$ cat src/rtl/onehot_hit_counter.sv
// Samples the 2-to-4 decoder lines on a strobe and checks that exactly one is set.
// Keeps per-line hit counts and an illegal-pattern count, and the code of the last legal line.
// Optional build macro HIT_WRAP_EN: hit counters wrap with sticky per-line ovf flags (default: saturate, ovf=0).
module onehot_hit_counter #(
  parameter int unsigned CW = 4
) (
  input  logic          clk,
  input  logic          rst,
  input  logic          sample,
  input  logic [3:0]    y,
  input  logic          clr,
  input  logic [1:0]    rd_sel,
  output logic [CW-1:0] cnt_rd,
  output logic [CW-1:0] bad_cnt,
  output logic [1:0]    last_code,
  output logic          code_vld,
  output logic          err,
  output logic [3:0]    ovf
);

  localparam logic [CW-1:0] CNT_MAX = '1;

  logic [CW-1:0] hit [4];
  logic [2:0]    ones;
  logic          legal;
  logic [1:0]    code;

  // Legality is a true popcount, so multi-hot can never reach a hit counter.
  always_comb begin
    ones = '0;
    for (int unsigned i = 0; i < 4; i++) begin
      ones = ones + 3'(y[i]);
    end
  end

  assign legal = (ones == 3'd1);
  assign code  = {y[3] | y[2], y[3] | y[1]};

  always_ff @(posedge clk or posedge rst) begin
    if (rst) begin
      for (int unsigned k = 0; k < 4; k++) hit[k] <= '0;
      bad_cnt   <= '0;
      last_code <= '0;
      code_vld  <= 1'b0;
      err       <= 1'b0;
    end else if (clr) begin
      for (int unsigned k = 0; k < 4; k++) hit[k] <= '0;
      bad_cnt   <= '0;
      last_code <= '0;
      code_vld  <= 1'b0;
      err       <= 1'b0;
    end else if (sample) begin
      if (legal) begin
        for (int unsigned k = 0; k < 4; k++) begin
          if (y[k]) begin
`ifdef HIT_WRAP_EN
            hit[k] <= hit[k] + 1'b1;
`else
            if (hit[k] != CNT_MAX) hit[k] <= hit[k] + 1'b1;
`endif
          end
        end
        last_code <= code;
        code_vld  <= 1'b1;
      end else begin
        if (bad_cnt != CNT_MAX) bad_cnt <= bad_cnt + 1'b1;
        err <= 1'b1;
      end
    end
  end

`ifdef HIT_WRAP_EN
  always_ff @(posedge clk or posedge rst) begin
    if (rst) begin
      ovf <= '0;
    end else if (clr) begin
      ovf <= '0;
    end else if (sample && legal) begin
      for (int unsigned k = 0; k < 4; k++) begin
        if (y[k] && hit[k] == CNT_MAX) ovf[k] <= 1'b1;
      end
    end
  end
`else
  assign ovf = '0;
`endif

  assign cnt_rd = hit[rd_sel];

endmodule

$ cat config.mk
export PLATFORM = asap7
export DESIGN_NAME = onehot_hit_counter
export DESIGN_NICKNAME = d
export VERILOG_FILES = /design/src/rtl/onehot_hit_counter.sv
export SDC_FILE = /design/constraint.sdc
export NUM_CORES = 1
export LEC_CHECK = 0
export BUFFER_PORTS_ARGS = -buffer_cell BUFx3_ASAP7_75t_R
export CAP_MARGIN = 20
export CORE_UTILIZATION = 52
export CORNER = BC
export CTS_CLUSTER_DIAMETER = 15
export CTS_CLUSTER_SIZE = 25
export DETAILED_ROUTE_END_ITERATION = 10
export GPL_ROUTABILITY_DRIVEN = 0
export PLACE_DENSITY = 0.88
export SKIP_CTS_REPAIR_TIMING = 1
export SYNTH_ARGS = -nofsm -noshare
export SYNTH_HDL_FRONTEND = slang
export SYNTH_SLANG_ARGS = --single-unit
$ cat constraint.sdc
# times in ps, capacitances in fF
create_clock -name clk -period 146 [get_ports clk]
set_input_delay 0 -clock clk [delete_from_list [all_inputs] [get_ports clk]]
set_output_delay 0 -clock clk [all_outputs]
set_load 2 [all_outputs]
==> run_results.csv, run 1 <==
group,metric,value,unit
setup_path,cp_cell_sequence,"BUFx3, INVx1, OA211x2, AO21x1, BUFx3",
place,dp_hpwl,335,µm
detailed_routing,drtAntennaViolNets,0,
final_layout,drive_gt1_share,35.9,%
synthesis,synth.avg_cell_area,0.132,µm²
setup_path,crit_family,"flip-flops",
global_route,grt_pass1_wl,734,µm
detailed_routing,dr.pass1.iters,2,
synthesis,syn_inst,173,
detailed_routing,dr_wl_m3,231,µm
synthesis,seq_area_frac_synth,39.9,%
clock_network,clkLatencyLatePin,36,ps
timing,fin_crit_sh,109,%
timing,tns,-52.7,ps
status,status,"complete, but fails checks",
place,place_ws,2.05,ps
clock_network,clkTransAtPathRegs,28,ps
detailed_routing,num_vias,1851,
setup_path,cp_data_required_time,146,ps
die,chipWidth,8.62,µm
timing,relSlewSlack,82.3,%
pwr,powerDensity,12100,nW/µm²
setup_path,path_class,"register to output pin",
pwr,leakage,16.6,nW
timing,finalHoldViolations,0,
detailed_routing,vias_per_cell,6.25,
setup_path,worstPathArrival,160,ps
setup_path,r2r_slack,-10,ps
die,design.core.area,42.7,µm²
synthesis,synth.distinct_cells,30,
setup_path,critPathMostFrequentCell,"BUFx3",
timing,rsz0062_at_grt,"yes",
global_route,grt-ovfl-total,0,
final_layout,antenna_cells,0,
die,dieHeight,8.62,µm
final_layout,areaGrowthSynthToFinish,29.5,%
clock_network,cts_buffers,3,
detailed_routing,wl_m2,168,µm
worst_hold_path,hold_path.class,"input port to asynchronous set/reset pin",
detailed_routing,drt-wirelength-per-cell,1.55,µm
setup_path,crit_path_top_delay_cell,"DFFASRHQNx1",
global_route,grt_pass1_vias,1677,
detailed_routing,wl,458,µm
setup_path,r2r-end,"hit[8]$_DFFE_PP0P_",
setup_path,startpoint_type,"register",
timing,fin_worst_skew,3.56,ps
timing,fin_ws,-13.6,ps
setup_path,crit_fanout,2,
place,portBuffers,21,
global_route,grtUsageTotal,7.41,%
timing,post-route-min-period,160,ps
status,failed_checks,"negative setup slack",
pwr,irDropWorstVdd,4.03,mV
timing,worst_pin_slew,56.6,ps
setup_path,worst-path-buf-inv,3,
timing,max_freq,6270,MHz
final_layout,final_nets,260,
clock_network,cts_htree_levels,1,
setup_path,cp_slowest_stage_delay,48,ps
setup_path,r2r_cells,5,
timing,slew_violations,0,
detailed_routing,drc,0,
synthesis,synthArstFlopShare,100,%
setup_path,cp-end-kind,"output pin",
clock_network,tritoncts,"built",
die,rows,24,
synthesis,netlist_area,22.8,µm²
run,cap_viol_max_count,0,
clock_network,cts.sinks,24,
die,start_util,53.5,%
detailed_routing,drt_iter0_drc,21,
global_route,grt_max_degree,25,
die,dieArea,74.4,µm²
clock_network,clockBufferDepth,2,
setup_path,timing.rr.start,"hit[11]$_DFFE_PP0P_",
synthesis,yosys_warnings,1,
detailed_routing,dr_wl_m4,48,µm
synthesis,synth_seq_cells,24,
synthesis,synth_ff_type,"DFFASRHQNx1",
die,io_pins,26,
clock_network,clock-root-buffer,"BUFx2",
timing,finalSetupViolCount,8,
## cell usage after synthesis, types with 2 or more instances
| cell | instances | area, µm² |
|---|---|---|
| AND5x1 | 3 | 0.350 |
| AO21x1 | 11 | 0.962 |
| OR5x1 | 3 | 0.350 |
| OR2x2 | 3 | 0.262 |
| OR3x1 | 9 | 0.787 |
| DFFASRHQNx1 | 24 | 9.10 |
| AND4x1 | 2 | 0.204 |
| XNOR2x2 | 2 | 0.321 |
| NAND2x1 | 9 | 0.787 |
| XOR2x2 | 2 | 0.321 |
| BUFx2 | 11 | 0.802 |
| OR4x1 | 8 | 0.816 |
| AOI221x1 | 3 | 0.612 |
| AND3x1 | 6 | 0.525 |
| AND2x2 | 2 | 0.175 |
| OAI21x1 | 5 | 0.583 |
| INVx1 | 29 | 1.27 |
| AOI21x1 | 7 | 0.816 |
| BUFx6f | 2 | 0.292 |
| NOR2x1 | 9 | 0.787 |
| OA211x2 | 11 | 1.28 |
| OA21x2 | 4 | 0.408 |
## stage by stage
stage          utilization, %  cell area [µm²]  cells  total power (W)  hold WS (ps)
3_3_place_gp             64.0             27.3    269         0.000259          14.9
2_1_floorplan               -             24.0    199         0.000235         -3.96
6_report                 69.2             29.5    296         0.000359          5.14
3_5_place_dp             64.0             27.3    269         0.000259          15.1
5_1_grt                  69.2             29.5    296         0.000370          5.42
4_1_cts                  64.5             27.5    272         0.000353         -26.5
## layout by cell type (no fill, tap or decap), types with 2 or more instances in the layout
master        n
AND2x2        2
AND3x1        6
AND4x1        2
AND5x1        3
AO21x1       11
AOI21x1       7
AOI221x1      3
BUFx2        10
BUFx3        53
DFFASRHQNx1  24
INVx1        29
NAND2x1       9
NOR2x1        9
OA211x2      11
OA21x2        4
OAI21x1       5
OR2x2         3
OR3x1         9
OR4x1         8
OR5x1         3
TIEHIx1      24
TIELOx1       4
XNOR2x2       2
XOR2x2        2
## routing by layer
layer	vias to the layer above	share of wire [%]	track usage, %
M5	0	2.2	2.22
M6	0	0	0
M7	-	0	0
M2	1003	37	17.1
M3	118	50	14.6
M1	718	-	-
M4	12	10	2.18
## report_power, final
group	switching (W)	leakage, nW	internal [W]
Combinational	0.0000595	14.0	0.0000479
Clock	0.0000702	0.130	0.0000283
Sequential	0.00000529	2.43	0.000148
Total	0.000135	16.6	0.000224
## worst max-delay path by stage
stage / endpoint / cells after the start / start
after global routing: cnt_rd[3] / 5 / hit[11]$_DFFE_PP0P_
after detailed placement: hit[0]$_DFFE_PP0P_ / 4 / hit[0]$_DFFE_PP0P_
final: cnt_rd[3] / 5 / hit[11]$_DFFE_PP0P_
after global placement: hit[8]$_DFFE_PP0P_ / 4 / hit[8]$_DFFE_PP0P_
after CTS: cnt_rd[3] / 5 / hit[3]$_DFFE_PP0P_
after floorplan: hit[8]$_DFFE_PP0P_ / 5 / hit[9]$_DFFE_PP0P_
## state kept, by name (all words and copies together) (netlist names)
name	count
code_vld	1
err	1
bad_cnt	4
hit	16
last_code	2
## worst reg2reg max path, delay by kind of cell, from the launching register on
kind                   cells  stage delay, ps
XOR/XNOR                   1              21
buffers and inverters      1              17
flip-flops                 1              49
AND/OR/NAND/NOR            3              59
## logic make-up after synthesis
family	share of synthesized area [%]
compound gates	24.1
xor+xnor	2.81
buf+inv	10.7
flops	39.9
other cells	0.383
simple gates	22.1
## final cells by class
class                   count  area [µm²]
clock buffers               3       0.219
well taps                  48        1.40
inverters                  29        1.27
multi-input cells         104        11.2
tie cells                  28        1.22
flip-flops and latches     24        9.10
repair buffers             60        5.15
fillers                   245        13.2
No activity file was read; power rests on OpenSTA's default activity.
==> inputs of run 2 (changes only) <==
- BUFFER_PORTS_ARGS: -buffer_cell BUFx3_ASAP7_75t_R -> -buffer_cell BUFx2_ASAP7_75t_R
- RECOVER_POWER: not set -> 50
- SLEW_MARGIN: not set -> 20
==> run_results.csv, run 2 (synthesis gave the netlist of run 1 again) <==
group,metric,value,unit
clock_network,clock-root-buffer,"BUFx2",
detailed_routing,dr_wl_m3,218,µm
clock_network,cts.sinks,24,
timing,fin_ws,-20.1,ps
detailed_routing,drtAntennaViolNets,0,
die,io_pins,26,
global_route,grtUsageTotal,7.23,%
setup_path,cp-end-kind,"output pin",
place,place_ws,2.64,ps
timing,fin_crit_sh,114,%
global_route,grt_pass1_wl,708,µm
timing,relSlewSlack,75.2,%
timing,finalHoldViolations,0,
timing,post-route-min-period,166,ps
place,portBuffers,21,
global_route,grt_max_degree,25,
detailed_routing,wl,441,µm
die,rows,24,
detailed_routing,dr_wl_m4,50,µm
detailed_routing,wl_m2,162,µm
die,design.core.area,42.7,µm²
setup_path,cp_data_required_time,146,ps
status,status,"complete, but fails checks",
pwr,irDropWorstVdd,3.66,mV
final_layout,areaGrowthSynthToFinish,30.0,%
timing,rsz0062_at_grt,"yes",
timing,max_freq,6020,MHz
detailed_routing,vias_per_cell,6.19,
final_layout,utilization,69.5,%
final_layout,top_register,"hit",
final_layout,drive_gt1_share,36.9,%
detailed_routing,drc,0,
clock_network,tritoncts,"built",
final_layout,final_nets,263,
clock_network,cts_buffers,3,
run,cap_viol_max_count,0,
detailed_routing,drt-wirelength-per-cell,1.47,µm
die,dieHeight,8.62,µm
detailed_routing,drt_iter0_drc,52,
pwr,leakage,16.4,nW
pwr,powerDensity,12500,nW/µm²
worst_hold_path,hold_path.class,"input port to register",
die,chipWidth,8.62,µm
place,dp_hpwl,331,µm
timing,slew_violations,0,
setup_path,startpoint_type,"register",
final_layout,final_common_cell,"BUFx3",
setup_path,crit_fanout,3,
final_layout,final_cell_mix,"BUFx3, INVx1, BUFx2",
timing,finalSetupViolCount,10,
final_layout,top_regs,"hit x16, bad_cnt x4, last_code x2",
global_route,grt_pass1_vias,1639,
clock_network,clockBufferDepth,2,
final_layout,largest_reg_flops,16,
detailed_routing,dr.pass1.iters,3,
die,start_util,53.5,%
timing,fin_worst_skew,2.75,ps
clock_network,cts_htree_levels,1,
status,failed_checks,"negative setup slack",
clock_network,clkLatencyLatePin,37,ps
setup_path,worstPathArrival,166,ps
pwr,p_total,0.000371,W
global_route,grt-ovfl-total,0,
setup_path,path_class,"register to output pin",
final_layout,antenna_cells,0,
detailed_routing,num_vias,1856,
timing,worst_pin_slew,79.4,ps
die,dieArea,74.4,µm²
clock_network,clkTransAtPathRegs,31,ps
-- run 2: path summary, 6_finish.rpt --
path                                     from                     end  slack, ps  cells after the start
hold reg to reg               err$_DFFE_PP0P_         err$_DFFE_PP0P_         40                      1
hold / removal                            clr         err$_DFFE_PP0P_          5                      5
setup / recovery           hit[3]$_DFFE_PP0P_               cnt_rd[3]        -20                      5
min in group asynchronous                 rst  bad_cnt[3]$_DFFE_PP0P_          8                      5
max in group asynchronous                 rst      hit[1]$_DFFE_PP0P_        115                      5
setup reg to reg           hit[9]$_DFFE_PP0P_      hit[8]$_DFFE_PP0P_         -7                      5
-- run 2: report_power, final --
group / internal (W) / switching (W)
clock: 0.0000323 / 0.0000793
sequential: 0.000148 / 0.00000513
combinational: 0.0000467 / 0.0000595
total: 0.000227 / 0.000144
-- run 2: area by class of cell --
class	count	area, µm²
multi-input combinational	104	11.2
clock inverter	1	0.0729
sequential	24	9.10
tap	48	1.40
timing repair buffer	63	5.21
fill	241	13.0
clock buffer	3	0.219
tie	28	1.22
inverter	29	1.27
-- run 2: routing by layer --
metal  vias up  global-route usage (%)  share of wire, %
M3         113                    14.3                49
M5           0                    2.28               2.3
M6           0                       0                 0
M4          12                    2.40                11
M7           -                       0                 0
M1         725                       -                 -
M2        1006                    16.2                37
-- run 2: critical path: stages, from the launching register on --
cell and delay (ps):
DFFASRHQNx1 49, BUFx3 18, NAND2x1 6, OA211x2 26, AO21x1 16, BUFx3 14
-- run 2: metrics by stage --
stage | instance area, µm² | hold slack, ps | setup TNS, ps | cells
floorplan | 24.0 | -3.96 | -1.62 | 199
global placement | 27.3 | 16.8 | 0 | 272
detailed placement | 27.3 | 17.0 | 0 | 272
CTS | 27.6 | -26.4 | -78.9 | 276
global route | 29.7 | 5.74 | -112 | 300
finish | 29.7 | 5.31 | -79.2 | 300
==> inputs of run 3 (changes only) <==
- CORE_UTILIZATION: 52 -> 40
- PLACE_DENSITY: 0.88 -> 0.73
==> run_results.csv, run 3 (synthesis gave the netlist of run 1 again) <==
group,metric,value,unit
pwr,pwr-share-comb,26.9,%
detailed_routing,drc,0,
setup_path,cp_data_required_time,146,ps
setup_path,worstPathArrival,165,ps
final_layout,nFillCells,295,
clock_network,clock-root-buffer,"BUFx2",
die,dieArea,91.2,µm²
detailed_routing,wl_m2,179,µm
clock_network,clkTransAtPathRegs,30,ps
die,start_util,41.7,%
die,io_pins,26,
final_layout,top_register,"hit",
final_layout,largest_reg_flops,16,
timing,worst_pin_slew,83.4,ps
setup_path,crit_fanout,3,
final_layout,drive_gt1_share,34.8,%
pwr,p_int,0.000253,W
clock_network,clockBufferDepth,2,
die,rows,27,
detailed_routing,dr_wl_m4,34,µm
setup_path,startpoint,"hit[3]$_DFFE_PP0P_",
setup_path,r2r_cells,5,
pwr,irDropWorstVdd,4.20,mV
status,status,"complete, but fails checks",
detailed_routing,wl,450,µm
worst_hold_path,hold_path.class,"input port to register",
pwr,p_sw,0.000141,W
setup_path,cp-end-kind,"output pin",
setup_path,path_class,"register to output pin",
final_layout,stdcell_count,298,
final_layout,utilization,53.3,%
detailed_routing,drtAntennaViolNets,0,
final_layout,multi_input_area,11.2,µm²
detailed_routing,vias_per_cell,6.07,
die,design.core.area,54.7,µm²
pwr,p_sw_share,35.8,%
setup_path,startpoint_type,"register",
timing,relSlewSlack,74.0,%
timing,fin_crit_sh,113,%
detailed_routing,num_vias,1808,
timing,slew_violations,0,
final_layout,final_nets,255,
final_layout,seq_area,9.10,µm²
timing,rsz0062_at_grt,"yes",
die,chipWidth,9.55,µm
final_layout,final_common_cell,"BUFx3",
timing,finalSetupViolCount,6,
pwr,leakage,15.2,nW
final_layout,antenna_cells,0,
worst_hold_path,hp-start,"y[2]",
detailed_routing,drt-wirelength-per-cell,1.51,µm
final_layout,areaGrowthSynthToFinish,27.9,%
timing,max_freq,6050,MHz
status,failed_checks,"negative setup slack",
pwr,p_seq_share,38.7,%
worst_hold_path,min_path_cells,5,
setup_path,timing.rr.start,"hit[3]$_DFFE_PP0P_",
run,cap_viol_max_count,0,
final_layout,final_cell_mix,"BUFx3, INVx1, BUFx2",
global_route,grt-ovfl-total,0,
place,dp.cells,280,
detailed_routing,dr.pass1.iters,2,
place,dp_hpwl,341,µm
clock_network,cts.sinks,24,
pwr,pwr-share-clk,34.4,%
detailed_routing,drt_iter0_drc,33,
detailed_routing,dr_wl_m3,227,µm
global_route,grtUsageTotal,6.16,%
pwr,powerDensity,13500,nW/µm²
clock_network,clkLatencyLatePin,37,ps
global_route,grt_pass1_vias,1641,
clock_network,cts_htree_levels,1,
clock_network,tritoncts,"built",
die,dieHeight,9.55,µm
timing,finalHoldViolations,0,
global_route,grt_max_degree,25,
timing,post-route-min-period,165,ps
clock_network,cts_buffers,3,
timing,fin_ws,-19.4,ps
place,portBuffers,21,
global_route,grt_pass1_wl,726,µm
final_layout,top_regs,"hit x16, bad_cnt x4, last_code x2",
timing,fin_worst_skew,2.71,ps
## run 3: changes by cell type in the layout (fill, tap and decap cells not counted)
cell	delta
BUFx3	-7
BUFx6f	-1
BUFx8	+1
INVx3	-1
## run 3: final timing paths
| kind | slack [ps] | to |
|---|---|---|
| worst max-delay path | -19 | cnt_rd[3] |
| worst min-delay path | 4 | last_code[1]$_DFFE_PP0P_ |
| max in group asynchronous | 113 | hit[15]$_DFFE_PP0P_ |
| worst max register to register | -4 | hit[0]$_DFFE_PP0P_ |
| min in group asynchronous | 9 | code_vld$_DFFE_PP0P_ |
| worst min register to register | 41 | err$_DFFE_PP0P_ |
## run 3: routing by layer
metal | GRT usage, % | vias to the layer above | share of wire, %
M1 | - | 709 | -
M2 | 14.2 | 998 | 40
M3 | 12.5 | 89 | 50
M4 | 1.88 | 12 | 7.6
M5 | 1.30 | 0 | 1.8
M6 | 0 | 0 | 0
M7 | 0 | - | 0
## run 3: power groups by stage
| stage | clock [W] | sequential (W) | combinational, W |
|---|---|---|---|
| after global routing | 0.000141 | 0.000153 | 0.000111 |
| after floorplan | 0 | 0.000157 | 0.0000776 |
| after global placement | 0 | 0.000157 | 0.000100 |
| after detailed placement | 0 | 0.000157 | 0.000101 |
| final | 0.000136 | 0.000153 | 0.000106 |
| after CTS | 0.000137 | 0.000153 | 0.000101 |
## run 3: cell type report
class | count | area share (%)
clock buffer | 4 | 1.35
multi-input combinational | 104 | 38.3
tap | 54 | 5.39
timing repair buffer | 55 | 15.2
inverter | 29 | 4.35
tie | 28 | 4.20
sequential | 24 | 31.2
## run 3: stage by stage
stage	setup WS, ps	hold WS (ps)	area, µm²	setup TNS, ps	total power [W]
2_1_floorplan	-1.62	-3.96	24.0	-1.62	0.000235
3_3_place_gp	4.60	19.7	27.6	0	0.000258
3_5_place_dp	2.12	19.9	27.6	0	0.000258
4_1_cts	-19.4	-23.4	28.0	-75.1	0.000390
5_1_grt	-22.3	4.84	29.2	-87.6	0.000406
6_report	-19.4	4.19	29.2	-66.5	0.000394
## run 3: worst max-delay path: stages (launching register included)
cell	delay, ps
DFFASRHQNx1	48
BUFx3	17
NAND2x1	6
OA211x2	28
AO21x1	16
BUFx3	14
